### src/rtl/ps2_pkg.sv
// Shared types and constants for the PS/2 scancode receiver.
// Optional build macro used by ps2_scancode_rx: PS2_PARITY_CHECK_EN.
package ps2_pkg;

    typedef enum logic [1:0] {
        ST_IDLE   = 2'd0,
        ST_DATA   = 2'd1,
        ST_PARITY = 2'd2,
        ST_STOP   = 2'd3
    } ps2_state_e;

    localparam logic [7:0] PS2_EXT_CODE = 8'hE0;
    localparam logic [7:0] PS2_BRK_CODE = 8'hF0;

    typedef struct packed {
        logic       is_ext;
        logic       is_break;
        logic [7:0] code;
    } ps2_entry_t;

    typedef struct packed {
        ps2_state_e state;
        logic [2:0] bit_idx;
        logic       parity_bit;
    } ps2_dbg_t;

    // PS/2 frames use odd parity over the eight data bits plus the parity bit.
    function automatic logic odd_parity_ok(input logic [7:0] data, input logic par);
        return ^{data, par};
    endfunction

endpackage

### src/rtl/ps2_sync_fifo.sv
// First-word-fall-through synchronous FIFO; a push into a full FIFO is dropped
// unless a pop happens in the same cycle.
module ps2_sync_fifo #(
    parameter int WIDTH = 10,
    parameter int DEPTH = 8
) (
    input  logic             clk,
    input  logic             rst,
    input  logic             push,
    input  logic [WIDTH-1:0] din,
    input  logic             pop,
    output logic [WIDTH-1:0] dout,
    output logic             empty,
    output logic             full
);

    localparam int AW = $clog2(DEPTH);

    logic [WIDTH-1:0] mem [DEPTH];
    logic [AW:0]      wr_ptr;
    logic [AW:0]      rd_ptr;
    logic             do_push;
    logic             do_pop;

    // Extra pointer MSB separates full (MSBs differ) from empty (MSBs equal).
    assign empty   = (wr_ptr == rd_ptr);
    assign full    = (wr_ptr[AW] != rd_ptr[AW]) && (wr_ptr[AW-1:0] == rd_ptr[AW-1:0]);
    assign do_pop  = pop && !empty;
    assign do_push = push && (!full || do_pop);
    assign dout    = mem[rd_ptr[AW-1:0]];

    always_ff @(posedge clk or posedge rst) begin
        if (rst) begin
            wr_ptr <= '0;
            rd_ptr <= '0;
        end else begin
            if (do_push) wr_ptr <= wr_ptr + 1'b1;
            if (do_pop)  rd_ptr <= rd_ptr + 1'b1;
        end
    end

    always_ff @(posedge clk) begin
        if (do_push) mem[wr_ptr[AW-1:0]] <= din;
    end

endmodule

### src/rtl/ps2_scancode_rx.sv
// PS/2 device-to-host frame receiver that folds E0/F0 prefixes into flags and
// queues decoded scancodes. Define PS2_PARITY_CHECK_EN to reject bad-parity frames.
module ps2_scancode_rx
    import ps2_pkg::*;
#(
    parameter int SYNC_STAGES    = 2,
    parameter int FIFO_DEPTH     = 8,
    parameter int TIMEOUT_CYCLES = 50000
) (
    input  logic       clk,
    input  logic       rst,
    input  logic       ps2_clk,
    input  logic       ps2_data,
    output logic [7:0] code,
    output logic       is_ext,
    output logic       is_break,
    output logic       valid,
    input  logic       ready,
    output logic       frame_err,
    output logic       overflow,
    output ps2_dbg_t   dbg
);

    localparam int CW = $clog2(TIMEOUT_CYCLES + 1);

    // Handshake: an entry transfers on any cycle where valid && ready; the head
    // (code/is_ext/is_break) holds steady otherwise, and valid never drops without a pop.

    logic [SYNC_STAGES-1:0] clk_sync;
    logic [SYNC_STAGES-1:0] data_sync;
    logic                   prev_clk;
    logic                   curr_clk;
    logic                   data_s;
    logic                   fall;

    ps2_state_e state, state_n;
    logic [2:0]    bit_idx, bit_idx_n;
    logic [7:0]    shreg, shreg_n;
    logic          par_bit, par_bit_n;
    logic [CW-1:0] to_cnt, to_cnt_n;
    logic          frame_good, frame_good_n;
    logic          frame_err_q, frame_err_n;
    logic          parity_ok;

    logic          ext_pend;
    logic          brk_pend;
    logic          push;
    logic          pop;
    logic          fifo_empty;
    logic          fifo_full;
    logic          overflow_q;
    ps2_entry_t    push_entry;
    ps2_entry_t    head;

    // Synchronisers reset to the idle-high bus level so release cannot fake an edge.
    always_ff @(posedge clk or posedge rst) begin
        if (rst) begin
            clk_sync  <= '1;
            data_sync <= '1;
            prev_clk  <= 1'b1;
        end else begin
            clk_sync  <= {clk_sync[SYNC_STAGES-2:0], ps2_clk};
            data_sync <= {data_sync[SYNC_STAGES-2:0], ps2_data};
            prev_clk  <= curr_clk;
        end
    end

    assign curr_clk = clk_sync[SYNC_STAGES-1];
    assign data_s   = data_sync[SYNC_STAGES-1];
    assign fall     = prev_clk && !curr_clk;

`ifdef PS2_PARITY_CHECK_EN
    assign parity_ok = odd_parity_ok(shreg, par_bit);
`else
    assign parity_ok = 1'b1;
`endif

    always_ff @(posedge clk or posedge rst) begin
        if (rst) begin
            state       <= ST_IDLE;
            bit_idx     <= '0;
            shreg       <= '0;
            par_bit     <= 1'b0;
            to_cnt      <= '0;
            frame_good  <= 1'b0;
            frame_err_q <= 1'b0;
        end else begin
            state       <= state_n;
            bit_idx     <= bit_idx_n;
            shreg       <= shreg_n;
            par_bit     <= par_bit_n;
            to_cnt      <= to_cnt_n;
            frame_good  <= frame_good_n;
            frame_err_q <= frame_err_n;
        end
    end

    always_comb begin
        state_n      = state;
        bit_idx_n    = bit_idx;
        shreg_n      = shreg;
        par_bit_n    = par_bit;
        to_cnt_n     = '0;
        frame_good_n = 1'b0;
        frame_err_n  = 1'b0;

        if (state != ST_IDLE && !fall) to_cnt_n = to_cnt + CW'(1);

        case (state)
            ST_IDLE: begin
                if (fall && !data_s) begin
                    state_n   = ST_DATA;
                    bit_idx_n = '0;
                end
            end
            ST_DATA: begin
                if (fall) begin
                    shreg_n   = {data_s, shreg[7:1]};
                    bit_idx_n = bit_idx + 3'd1;
                    if (bit_idx == 3'd7) state_n = ST_PARITY;
                end
            end
            ST_PARITY: begin
                if (fall) begin
                    par_bit_n = data_s;
                    state_n   = ST_STOP;
                end
            end
            ST_STOP: begin
                if (fall) begin
                    if (data_s && parity_ok) frame_good_n = 1'b1;
                    else                     frame_err_n  = 1'b1;
                    state_n = ST_IDLE;
                end
            end
            default: state_n = ST_IDLE;
        endcase

        // A stalled device clock abandons the frame rather than hanging mid-byte.
        if (state != ST_IDLE && !fall && to_cnt == CW'(TIMEOUT_CYCLES - 1)) begin
            state_n     = ST_IDLE;
            to_cnt_n    = '0;
            frame_err_n = 1'b1;
        end
    end

    // shreg is untouched until the next start bit, so it still holds the byte here.
    assign push = frame_good && (shreg != PS2_EXT_CODE) && (shreg != PS2_BRK_CODE);
    assign push_entry = '{is_ext: ext_pend, is_break: brk_pend, code: shreg};

    always_ff @(posedge clk or posedge rst) begin
        if (rst) begin
            ext_pend   <= 1'b0;
            brk_pend   <= 1'b0;
            overflow_q <= 1'b0;
        end else begin
            overflow_q <= push && fifo_full && !pop;
            if (frame_err_q) begin
                ext_pend <= 1'b0;
                brk_pend <= 1'b0;
            end else if (frame_good) begin
                if (shreg == PS2_EXT_CODE) begin
                    ext_pend <= 1'b1;
                end else if (shreg == PS2_BRK_CODE) begin
                    brk_pend <= 1'b1;
                end else begin
                    ext_pend <= 1'b0;
                    brk_pend <= 1'b0;
                end
            end
        end
    end

    ps2_sync_fifo #(
        .WIDTH ($bits(ps2_entry_t)),
        .DEPTH (FIFO_DEPTH)
    ) u_fifo (
        .clk   (clk),
        .rst   (rst),
        .push  (push),
        .din   (push_entry),
        .pop   (pop),
        .dout  (head),
        .empty (fifo_empty),
        .full  (fifo_full)
    );

    assign valid     = !fifo_empty;
    assign pop       = valid && ready;
    assign code      = valid ? head.code     : 8'h00;
    assign is_ext    = valid ? head.is_ext   : 1'b0;
    assign is_break  = valid ? head.is_break : 1'b0;
    assign frame_err = frame_err_q;
    assign overflow  = overflow_q;
    assign dbg       = '{state: state, bit_idx: bit_idx, parity_bit: par_bit};

endmodule

### config.mk
export PLATFORM = asap7
export DESIGN_NAME = ps2_scancode_rx
export DESIGN_NICKNAME = d
export VERILOG_FILES = /design/src/rtl/ps2_pkg.sv /design/src/rtl/ps2_sync_fifo.sv /design/src/rtl/ps2_scancode_rx.sv
export SDC_FILE = /design/constraint.sdc
export NUM_CORES = 1
export LEC_CHECK = 0
export ABC_AREA = 1
export BUFFER_PORTS_ARGS = -buffer_cell BUFx2_ASAP7_75t_R
export CAP_MARGIN = 15
export CORE_UTILIZATION = 30
export CORNER = BC
export CTS_CLUSTER_SIZE = 16
export DETAILED_ROUTE_END_ITERATION = 8
export SLEW_MARGIN = 10
export SYNTH_ARGS = -nofsm -noshare
export SYNTH_HDL_FRONTEND = slang
export SYNTH_SLANG_ARGS = --single-unit
### constraint.sdc
# times in ps, capacitances in fF
create_clock -name clk -period 180 [get_ports clk]
set_clock_uncertainty 10 [all_clocks]
set_input_delay 9 -clock clk [delete_from_list [all_inputs] [get_ports clk]]
set_output_delay 9 -clock clk [all_outputs]
set_load 1 [all_outputs]
Word level (Yosys, flattened, before mapping)
Memories as Yosys holds them, arrays and structs flattened. Cells that the tools add are included.

Flip-flop bits (word level): 48. Bits in latches: 0. Memory bits (writable): 80. Bits in read-only memories: 0. Output and inout port bits: 19. Memories: 1.

Memory list: u_fifo.mem (words 8, bits a word 10, read ports 1, clocked after Yosys merged registers in 0, write ports 1, RTL line ps2_sync_fifo.sv:19) `logic [WIDTH-1:0] mem [DEPTH];`.

Add/subtract/negate cells: 4. Multipliers: 0. Divide/modulo/power cells: 0. $lt $le $gt $ge: 0. Equality and inequality tests: 21. Shift-type cells: 0. Multiplexer cells: 32. Bitwise logic cells: 0. Reduce and logical (&&, ||, !) cells: 29.

Operators by type and width (count): 16-bit 2-to-1 mux (2); 1-bit 2-to-1 mux (19); 3-bit != test, second input constant (6); 16-bit by 1-bit adder with 16-bit output, second input constant (1); 16-bit equality test, second input constant (1); 8-bit equality test, second input constant (2); 8-bit != test, second input constant (2); 1-bit logical AND (12); 2-bit 2-to-1 mux (6); 4-bit by 1-bit adder with 4-bit output, second input constant (2); 8-bit 2-to-1 mux (1); 2-bit one-hot mux with 4 select lines (1); 2-bit AND reduction (4); 1-bit logical NOT (6); 3-bit 2-to-1 mux (2); 2-bit != test, second input constant (3); 3-bit one-hot mux with 2 select lines (1); 2-bit nonzero test (3); 5-bit AND reduction (1); 2-bit equality test, second input constant (2); 4-bit equality test (1); 3-bit by 1-bit adder with 3-bit output, second input constant (1); 3-bit equality test (1); 3-bit equality test, second input constant (1); 5 further kinds (5).

Logic depth before layout (Yosys ltp)
Gate-level depths: netlist of the first run.

Word-level depth: 8. Gate-level depth with buffers: 10. Gate-level depth less buffers: 8.

Cells and area by module
Synthesis of the first run repeated with hierarchy kept, for this count alone.

Cells, all modules: 894. Area total of the unflattened synthesis: 113.826 um2.

By module, submodules not included: ps2_sync_fifo (instances 1, cells each 642, area an instance 79.694 um2, sequential area each 26.361 um2); ps2_scancode_rx (instances 1, cells each 252, area an instance 34.132 um2, sequential area each 15.163 um2).

Least setup slack after synthesis of the first run
Ideal clock, no wire load.

Path type: register to register. Start: reg u_fifo.rd_ptr[3]. End: mem u_fifo.mem[7][4]. Library setup time: 11.2 ps. Data arrival time: 182.3 ps. Data required time: 158.8 ps. Slack: -23.6 ps. Cell stages (with the launch flop): 9. Buffers on the path: 1. Cell sequence: DFFASRHQNx1 > XOR2x2 > AND2x2 > INVx1 > OAI21x1 > NOR2x1 > BUFx3 > NAND2x1 > OAI21x1.

Longest elaborated chain between the ends: 8. Elaborated cells on any way between the ends: 11. Those cells by class: eq/ne: 2; mux: 2; reduce/logical: 7.

Ends and longest elaborated chain: start: declaration (RTL line ps2_sync_fifo.sv:21) `logic [AW:0] rd_ptr;`; start signal: assignment (RTL line ps2_sync_fifo.sv:38) `if (do_pop) rd_ptr <= rd_ptr + 1'b1;`; 4-bit equality test (RTL line ps2_sync_fifo.sv:26) `assign empty = (wr_ptr == rd_ptr);`; 1-bit logical NOT (RTL line ps2_sync_fifo.sv:28, ps2_scancode_rx.sv:188); 1-bit logical AND (RTL line ps2_scancode_rx.sv:189) `assign pop = valid && ready;`; 1-bit logical AND (RTL line ps2_sync_fifo.sv:28) `assign do_pop = pop && !empty;`; 1-bit logical OR * (RTL line ps2_sync_fifo.sv:29) `assign do_push = push && (!full || do_pop);`; 1-bit logical AND * (RTL line ps2_sync_fifo.sv:29); 1-bit 2-to-1 mux * (RTL line ps2_sync_fifo.sv:43) `if (do_push) mem[wr_ptr[AW-1:0]] <= din;`; 1-bit 2-to-1 mux (implied by the code) * (RTL line ps2_sync_fifo.sv:43); end: declaration (RTL line ps2_sync_fifo.sv:19).

Mark *: on every way between the ends. The rest lies on a longest branch, timed or not.

Worst setup path in the final report of the first run
Start: reg u_fifo.rd_ptr[0]. End: out code[1].

Longest elaborated chain between the ends: 2. Elaborated cells on any way between the ends: 3. Those cells by class: eq/ne: 1; mux: 1; memory: 1.

Ends and longest elaborated chain: memory read 8 x 10 bit or 4-bit equality test (tied branches); 8-bit 2-to-1 mux * (RTL line ps2_scancode_rx.sv:190) `assign code = valid ? head.code : 8'h00;`; end: declaration (RTL line ps2_scancode_rx.sv:14) `output logic [7:0] code,`.

Marks and branches as above.

==> impl_metrics.json, run 1 <==
{
  "fp-row-count": 66,
  "first_iter_violations": 109,
  "fin_hold_ws_ps": -1.140,
  "die_y_um": 20.12,
  "m2_length_um": 915,
  "hpwlAfterDp_um": 1543,
  "drv_cap": 0,
  "p_sw_frac": 0.3623,
  "grt.total_usage": 0.06797,
  "clock_latency_ps": 63,
  "crit_fanout": 20,
  "hold_violations": 4,
  "grt-ovfl-total": 0,
  "grt_pass1_wl_um": 3473,
  "drc": 0,
  "dieWidth_um": 20.12,
  "worst_pin_slew_ps": 60.42,
  "grt_max_degree": 41,
  "synth_warnings": 1,
  "grt_pass1_vias": 6583,
  "avgSynthCellArea_um2": 0.1327,
  "antennaDiodeCount": 0,
  "end_kind": "output pin",
  "r2r_setup_slack_ps": -42,
  "io_pins": 24,
  "cts-root-buf": "BUFx4",
  "vias_per_cell": 6.532,
  "ys_types": 31,
  "worstPathArrival_ps": 232,
  "die_area_um2": 404.7,
  "rsz0062_at_grt": "yes",
  "drive_gt1_frac": 0.3049,
  "fmax_ghz": 3.982,
  "final_util": 0.3963,
  "route.detailed.wl_per_inst_um": 2.074,
  "finalCriticalPeriod_ps": 251.1,
  "internal_power_mw": 4.098,
  "clk_path_buf_depth": 2,
  "dr.pass1.iters": 3,
  "setup_violations": 99,
  "ant_nets": 0,
  "core_um2": 322.4,
  "period_share": 1.395,
  "power_frac_seq": 0.275,
  "worstSetupPathType": "reg2out",
  "wirelength_um": 2240,
  "pwr-share-clk": 0.235,
  "violations": "hold timing, setup timing",
  "setup_ws_ps": -71.14,
  "cp-start-kind": "flip-flop",
  "min_path_type": "in2async",
  "num_vias": 7055,
  "synth_seq_cells": 128,
  "final_nets": 940,
  "run_status": "finished, violations left",
  "cts.clk_slew.worst_paths_ps": 14,
  "yosysSeqAreaShare": 0.4217,
  "vdd_drop_max_mv": 13.52,
  "powerDensity_mw_per_mm2": 50300,
  "cts_buffers": 17,
  "syn-instance-count": 742,
  "area_growth_pct": 29.73,
  "cts_tree": "built",
  "cts_sinks": 128,
  "port_buffers": 23,
  "synth_area_um2": 98.47,
  "slew_headroom": 0.8112,
  "m3_length_um": 1129,
  "setup-tns-final_ps": -3982,
  "drv_slew": 0,
  "m4WireLength_um": 165,
  "initial_core_util": 0.3055,
  "r2r_cells": 11,
  "required_ps": 161,
  "combinationalPowerShare": 0.490,
  "gp_congestion": 0.5734,
  "cts_max_level": 4,
  "p_leak_nw": 80.54,
  "p_sw_mw": 2.328
}
-- layout make-up --
class                   count  area (µm²)
fillers                  1511       194.6
well taps                 132       3.849
tie cells                  48       2.100
clock buffers              24       5.905
repair buffers            179       19.14
inverters                  73       3.441
multi-input cells         488       50.74
flip-flops and latches    128       41.52
clock inverters             8       1.050
-- cells in the mapped netlist --
cell type    instances  area [µm²]
AOI22x1              4      0.5832
NOR2x2               1      0.1458
XOR2x2               6      0.9623
AND3x1              27       2.362
OAI21x1             75       8.748
BUFx4f               2      0.2333
INVx1               68       2.974
OR3x1                1     0.08748
OR4x1                1      0.1021
TIEHIx1              1     0.04374
XNOR2x1              3      0.5249
NOR2x1              56       4.899
AO21x1             162       14.17
INVx2                4      0.2333
INVx3                1     0.07290
BUFx6f               6      0.8748
NAND2x1             59       5.161
AND4x1               2      0.2041
BUFx3               14       1.225
BUFx2               34       2.479
OA21x2              15       1.531
DFFHQNx1            80       23.33
AOI21x1             20       2.333
OA211x2              1      0.1166
AND2x2              15       1.312
NOR3x1               3      0.4811
NAND3x1             25       4.010
XNOR2x2              2      0.3208
OR2x2                2      0.1750
DFFASRHQNx1         48       18.20
NAND2x2              4      0.5832
-- worst paths after layout --
check                                             start                          to
min in group clk                               ps2_data      data_sync[0]$_DFF_PP1_
min                                                 rst         to_cnt[6]$_DFF_PP0_
max reg2reg                u_fifo.rd_ptr[1]$_DFFE_PP0P_  u_fifo.mem[2][3]$_DFFE_PP_
min reg2reg                       clk_sync[0]$_DFF_PP1_       clk_sync[1]$_DFF_PP1_
max in group asynchronous                           rst      data_sync[1]$_DFF_PP1_
max                        u_fifo.rd_ptr[0]$_DFFE_PP0P_                     code[1]
-- routing by layer --
layer  global-route usage  up-vias  part of all wire
M2                 0.1623     3961              0.41
M1                      -     2788                 -
M7                      0        -                 0
M5                0.01170        2             0.012
M4                0.01889       26             0.074
M3                 0.1370      278              0.50
M6                      0        0            0.0013
-- through the flow --
stage	power [mW]	instances	worst slack [ps]	cell area [µm²]	hold WS, ps
2_1_floorplan	3.959	789	-19.04	101.8	-10.97
3_3_place_gp	4.630	990	-28.31	112.0	0.08685
3_5_place_dp	4.643	990	-29.05	112.0	0.1226
4_1_cts	6.385	1075	-70.41	126.4	0.4801
5_1_grt	6.609	1080	-79.37	127.8	0.6327
6_report	6.426	1080	-71.14	127.8	-1.140
-- sequential cells by signal (all words and copies together), names as in the netlist, 2 cells and up --
register / count
clk_sync: 2
bit_idx: 3
u_fifo.wr_ptr: 4
u_fifo.mem: 80
state: 2
shreg: 8
u_fifo.rd_ptr: 4
to_cnt: 16
data_sync: 2
-- what timing repair did --
| action | CTS | global route |
|---|---|---|
| pin swaps | 30 | 25 |
| endpoints found under the setup margin | 101 | 110 |
| endpoints found under the hold margin | 55 | 0 |
| setup buffers | 17 | 8 |
| resized for setup | 73 | 24 |
| hold buffers | 20 | 0 |
| gates cloned | 16 | 3 |
-- power by group through the flow --
stage	sequential [mW]	combinational, mW	clock, mW
floorplan	1.74	2.22	0
global placement	1.80	2.83	0
detailed placement	1.81	2.84	0
CTS	1.77	3.10	1.51
global route	1.78	3.27	1.55
finish	1.77	3.15	1.51
-- cells by family (layout without fill, tap and decap cells) --
group | count (synthesis) | in the layout | share of synthesized area
flip-flops | 128 | 128 | 0.4217
XOR/XNOR | 11 | 11 | 0.01836
AND/OR/NAND/NOR | 196 | 200 | 0.1983
buffers and inverters | 129 | 284 | 0.08217
AO/OA/AOI/OAI | 277 | 277 | 0.2791
other | 1 | 48 | 0.0004442
-- placed cells by master, fill, tap and decap left out, drive strengths merged, types with 20 or more instances in the layout --
cell type and count:
AND3 27, AO21 162, AOI21 20, BUF 203, DFFASRHQN 48, DFFHQN 80
INV 80, NAND2 67, NAND3 25, NOR2 57, OAI21 75, TIEHI 48
-- critical path: stages, from the launching register on --
cell         delay, ps
DFFASRHQNx1         43
BUFx3               22
BUFx12f             16
AO21x1              21
AO21x1              17
AO21x1              19
AOI21x1              9
BUFx2               14
No activity file was read; power rests on OpenSTA's default activity.
==> run 2: changes to the inputs <==
- SKIP_CTS_REPAIR_TIMING: default -> 1
==> impl_metrics.json, run 2 (synthesized netlist as in run 1, its figures left out) <==
{
  "drv_cap": 0,
  "worstSetupPathType": "reg2out",
  "cts.clk_slew.worst_paths_ps": 13,
  "dpl_cell_area_um2": 112.0,
  "die_y_um": 20.12,
  "p_sw_mw": 2.342,
  "slew_headroom": 0.8116,
  "end_kind": "output pin",
  "clock_latency_ps": 63,
  "crit_fanout": 7,
  "grt_pass1_vias": 6122,
  "num_vias": 7139,
  "violations": "hold timing, setup timing",
  "clk_path_buf_depth": 2,
  "combinationalPowerShare": 0.492,
  "run_status": "finished, violations left",
  "port_buffers": 23,
  "setup_violations": 99,
  "grt.total_usage": 0.06267,
  "power_mw": 6.460,
  "setup-tns-final_ps": -3917,
  "internal_power_mw": 4.117,
  "fp-row-count": 66,
  "grt_pass1_wl_um": 3220,
  "final_nets": 944,
  "dieWidth_um": 20.12,
  "worstPathArrival_ps": 237,
  "ant_nets": 0,
  "cp-start-kind": "flip-flop",
  "rr_startpoint": "u_fifo.rd_ptr[0]$_DFFE_PP0P_",
  "area_growth_pct": 29.30,
  "final_common_cell": "AO21x1",
  "antennaDiodeCount": 0,
  "powerDensity_mw_per_mm2": 50730,
  "drv_slew": 0,
  "pwr-share-clk": 0.234,
  "rsz0062_at_grt": "yes",
  "vdd_drop_max_mv": 14.43,
  "power_frac_seq": 0.274,
  "r2r_setup_slack_ps": -46,
  "io_pins": 24,
  "route.detailed.wl_per_inst_um": 2.092,
  "dp_slack_ps": -29.05,
  "fmax_ghz": 3.913,
  "first_iter_violations": 116,
  "fin_cells": 1084,
  "required_ps": 161,
  "r2r_cells": 10,
  "initial_core_util": 0.3055,
  "grt-ovfl-total": 0,
  "largest_reg_flops": 80,
  "cts_sinks": 128,
  "hold_violations": 1,
  "worst_pin_slew_ps": 60.30,
  "cts-root-buf": "BUFx4",
  "p_sw_frac": 0.3626,
  "grt_max_degree": 41,
  "cts_buffers": 17,
  "gp_congestion": 0.5734,
  "cts_max_level": 4,
  "setup_ws_ps": -75.59,
  "wirelength_um": 2268,
  "finalInstanceArea_um2": 127.3,
  "hpwlAfterDp_um": 1543,
  "placed_cells": 990,
  "endpoint": "code[3]",
  "final_util": 0.3950,
  "p_leak_nw": 79.53,
  "core_um2": 322.4,
  "dr.pass1.iters": 4,
  "period_share": 1.420,
  "min_path_type": "in2async",
  "vias_per_cell": 6.586,
  "critPathLaunch": "u_fifo.rd_ptr[0]$_DFFE_PP0P_",
  "layout_common_cells": "AO21x1 (159), BUFx3 (99), DFFHQNx1 (80), OAI21x1 (75), INVx1 (63)",
  "cts_tree": "built",
  "fin_hold_ws_ps": -0.5646,
  "reg2reg_to": "u_fifo.mem[4][0]$_DFFE_PP_",
  "drc": 0,
  "die_area_um2": 404.7,
  "finalCriticalPeriod_ps": 255.6,
  "drive_gt1_frac": 0.3078
}
## run 2: area by class of cell
| class | count | area, µm² |
|---|---|---|
| fill | 1526 | 195.0 |
| multi-input combinational | 488 | 50.61 |
| sequential | 128 | 41.52 |
| timing repair buffer | 183 | 18.79 |
| clock buffer | 24 | 5.905 |
| tap | 132 | 3.849 |
| inverter | 73 | 3.499 |
| tie | 48 | 2.100 |
| clock inverter | 8 | 1.050 |
## run 2: layer usage
metal / up-vias / global-route usage / routed length (µm)
M1: 2797 / - / -
M2: 3999 / 0.1547 / 936
M3: 319 / 0.1248 / 1125
M4: 24 / 0.01438 / 176
M5: 0 / 0.01040 / 30
M6: 0 / 0 / 0
M7: - / 0 / 0
## run 2: how the worst min path moves through the flow
stage,start,end,depth (start not counted)
2_1_floorplan,ps2_clk,clk_sync[0]$_DFF_PP1_,0
3_3_place_gp,ps2_data,data_sync[0]$_DFF_PP1_,1
3_5_place_dp,ps2_data,data_sync[0]$_DFF_PP1_,1
4_1_cts,ps2_data,data_sync[0]$_DFF_PP1_,1
5_1_grt,rst,to_cnt[2]$_DFF_PP0_,6
6_report,rst,to_cnt[6]$_DFF_PP0_,6
## run 2: power by group through the flow
stage / Sequential [mW] / Combinational (mW) / Clock [mW]
final: 1.77 / 3.18 / 1.51
after CTS: 1.78 / 2.84 / 1.51
after global routing: 1.79 / 3.29 / 1.55
after global placement: 1.80 / 2.83 / 0
after detailed placement: 1.81 / 2.84 / 0
after floorplan: 1.74 / 2.22 / 0
## run 2: critical path, stage by stage, from the launching register on
cell and delay (ps):
DFFASRHQNx1 49, BUFx6f 21, INVx6 8, BUFx12f 14, BUFx4f 15, AO21x1 17
AO21x1 21, AOI21x1 11, BUFx3 14
==> run 3: changes to the inputs <==
- CELL_PAD_IN_SITES_DETAIL_PLACEMENT: default -> 1
- CELL_PAD_IN_SITES_GLOBAL_PLACEMENT: default -> 2
- PLACE_DENSITY_LB_ADDON: default -> 0.1
==> impl_metrics.json, run 3 (synthesized netlist as in run 1, its figures left out) <==
{
  "cts_buffers": 17,
  "worstSetupPathType": "reg2out",
  "final_nets": 953,
  "power_mw": 6.217,
  "drive_gt1_frac": 0.3226,
  "setup_ws_ps": -77.26,
  "final_common_cell": "AO21x1",
  "pwr-share-clk": 0.191,
  "crit_fanout": 5,
  "fmax_ghz": 3.887,
  "drv_cap": 0,
  "cp-start-kind": "flip-flop",
  "drv_slew": 0,
  "end_kind": "output pin",
  "vdd_drop_max_mv": 10.39,
  "combinationalPowerShare": 0.523,
  "vias_per_cell": 6.560,
  "power_frac_seq": 0.285,
  "largest_reg_flops": 80,
  "num_vias": 7170,
  "cts_tree": "built",
  "drc": 0,
  "dieWidth_um": 20.12,
  "clock_latency_ps": 63,
  "rsz0062_at_grt": "yes",
  "fill_cells": 1900,
  "final_util": 0.3954,
  "hold_violations": 0,
  "dr.pass1.iters": 4,
  "io_pins": 24,
  "fp-row-count": 66,
  "grt_max_degree": 35,
  "grt_pass1_wl_um": 3678,
  "area_growth_pct": 29.45,
  "p_leak_nw": 79.35,
  "powerDensity_mw_per_mm2": 48770,
  "cts.clk_slew.worst_paths_ps": 12,
  "run_status": "finished, violations left",
  "route.detailed.wl_per_inst_um": 2.387,
  "grt-ovfl-total": 0,
  "layout_common_cells": "AO21x1 (161), BUFx3 (108), DFFHQNx1 (80), OAI21x1 (75), INVx1 (64)",
  "worst_pin_slew_ps": 91.08,
  "die_y_um": 20.12,
  "initial_core_util": 0.3055,
  "grt.total_usage": 0.07381,
  "violations": "setup timing",
  "p_sw_mw": 2.361,
  "slew_headroom": 0.7154,
  "antennaDiodeCount": 0,
  "worstPathArrival_ps": 238,
  "p_sw_frac": 0.3797,
  "r2r_cells": 10,
  "first_iter_violations": 94,
  "min_path_type": "in2async",
  "cts_sinks": 128,
  "required_ps": 161,
  "die_area_um2": 404.7,
  "hpwlAfterDp_um": 1912,
  "ant_nets": 0,
  "grt_pass1_vias": 6569,
  "cts_max_level": 4,
  "core_um2": 322.4,
  "period_share": 1.429,
  "cts-root-buf": "BUFx4",
  "port_buffers": 23,
  "gp_congestion": 0.5563,
  "multi_input_area_um2": 51.93,
  "wirelength_um": 2609,
  "finalCriticalPeriod_ps": 257.3,
  "internal_power_mw": 3.857,
  "clk_path_buf_depth": 2,
  "setup_violations": 99,
  "final-seq-area_um2": 41.52
}
run 3: cell types whose count changed in the layout (fill, tap and decap cells not counted), moves of 3 or more:
cell,previous run,this run
NAND3x1,25,15
NAND3x2,0,10
BUFx3,99,108
BUFx6f,36,43
BUFx24,5,0
BUFx12f,6,2
INVx4,1,5
INVx6,5,1
BUFx4f,6,3
run 3: critical path, cell delays in order (launching register included):
cell and delay [ps]:
DFFASRHQNx1 43, BUFx3 20, INVx4 8, BUFx6f 14
BUFx4f 15, AO21x1 17, AO21x1 18, AO21x1 16
AOI21x1 8, BUFx2 14
run 3: final cells by class:
cell class,instances,area share
clock buffers,22,0.03386
clock inverters,10,0.007091
inverters,73,0.02699
multi-input cells,489,0.4074
flip-flops and latches,128,0.3257
well taps,132,0.03020
tie cells,48,0.01647
repair buffers,191,0.1522
run 3: metal layers:
metal	part of all wire	vias to the layer above	wire length, µm	global-route usage
M2	0.42	4163	1084	0.1617
M6	0	0	0	0
M1	-	2805	-	-
M3	0.53	181	1393	0.1622
M7	0	-	0	0
M4	0.037	21	96	0.01505
M5	0.013	0	34	0.01640
run 3: worst paths after layout:
path	from	end	slack [ps]
setup reg to reg	u_fifo.rd_ptr[1]$_DFFE_PP0P_	u_fifo.mem[0][5]$_DFFE_PP_	-48
setup / recovery	u_fifo.rd_ptr[0]$_DFFE_PP0P_	code[3]	-77
max in group asynchronous	rst	shreg[1]$_DFFE_PP0P_	110
hold / removal	rst	data_sync[0]$_DFF_PP1_	3
min in group clk	ps2_data	data_sync[0]$_DFF_PP1_	6
hold reg to reg	clk_sync[0]$_DFF_PP1_	clk_sync[1]$_DFF_PP1_	22
run 3: power by group through the flow:
stage	Sequential, mW	Combinational, mW	Clock (mW)
5_1_grt	1.79	3.41	1.24
3_5_place_dp	1.82	2.89	0
3_3_place_gp	1.82	2.87	0
6_report	1.77	3.25	1.19
4_1_cts	1.79	2.90	1.21
2_1_floorplan	1.74	2.22	0
run 3: stage by stage:
step / std cells / setup slack [ps] / instance area [µm²] / setup TNS (ps) / hold slack, ps
after floorplan: 789 / -19.04 / 101.8 / -1262 / -10.97
final: 1093 / -77.26 / 127.5 / -4017 / 2.510
after global placement: 988 / -37.43 / 111.8 / -2542 / 0.1742
after CTS: 1020 / -84.79 / 117.0 / -3574 / -69.52
after global routing: 1093 / -85.92 / 127.5 / -4774 / 3.695
after detailed placement: 988 / -41.17 / 111.8 / -2718 / 0.1275
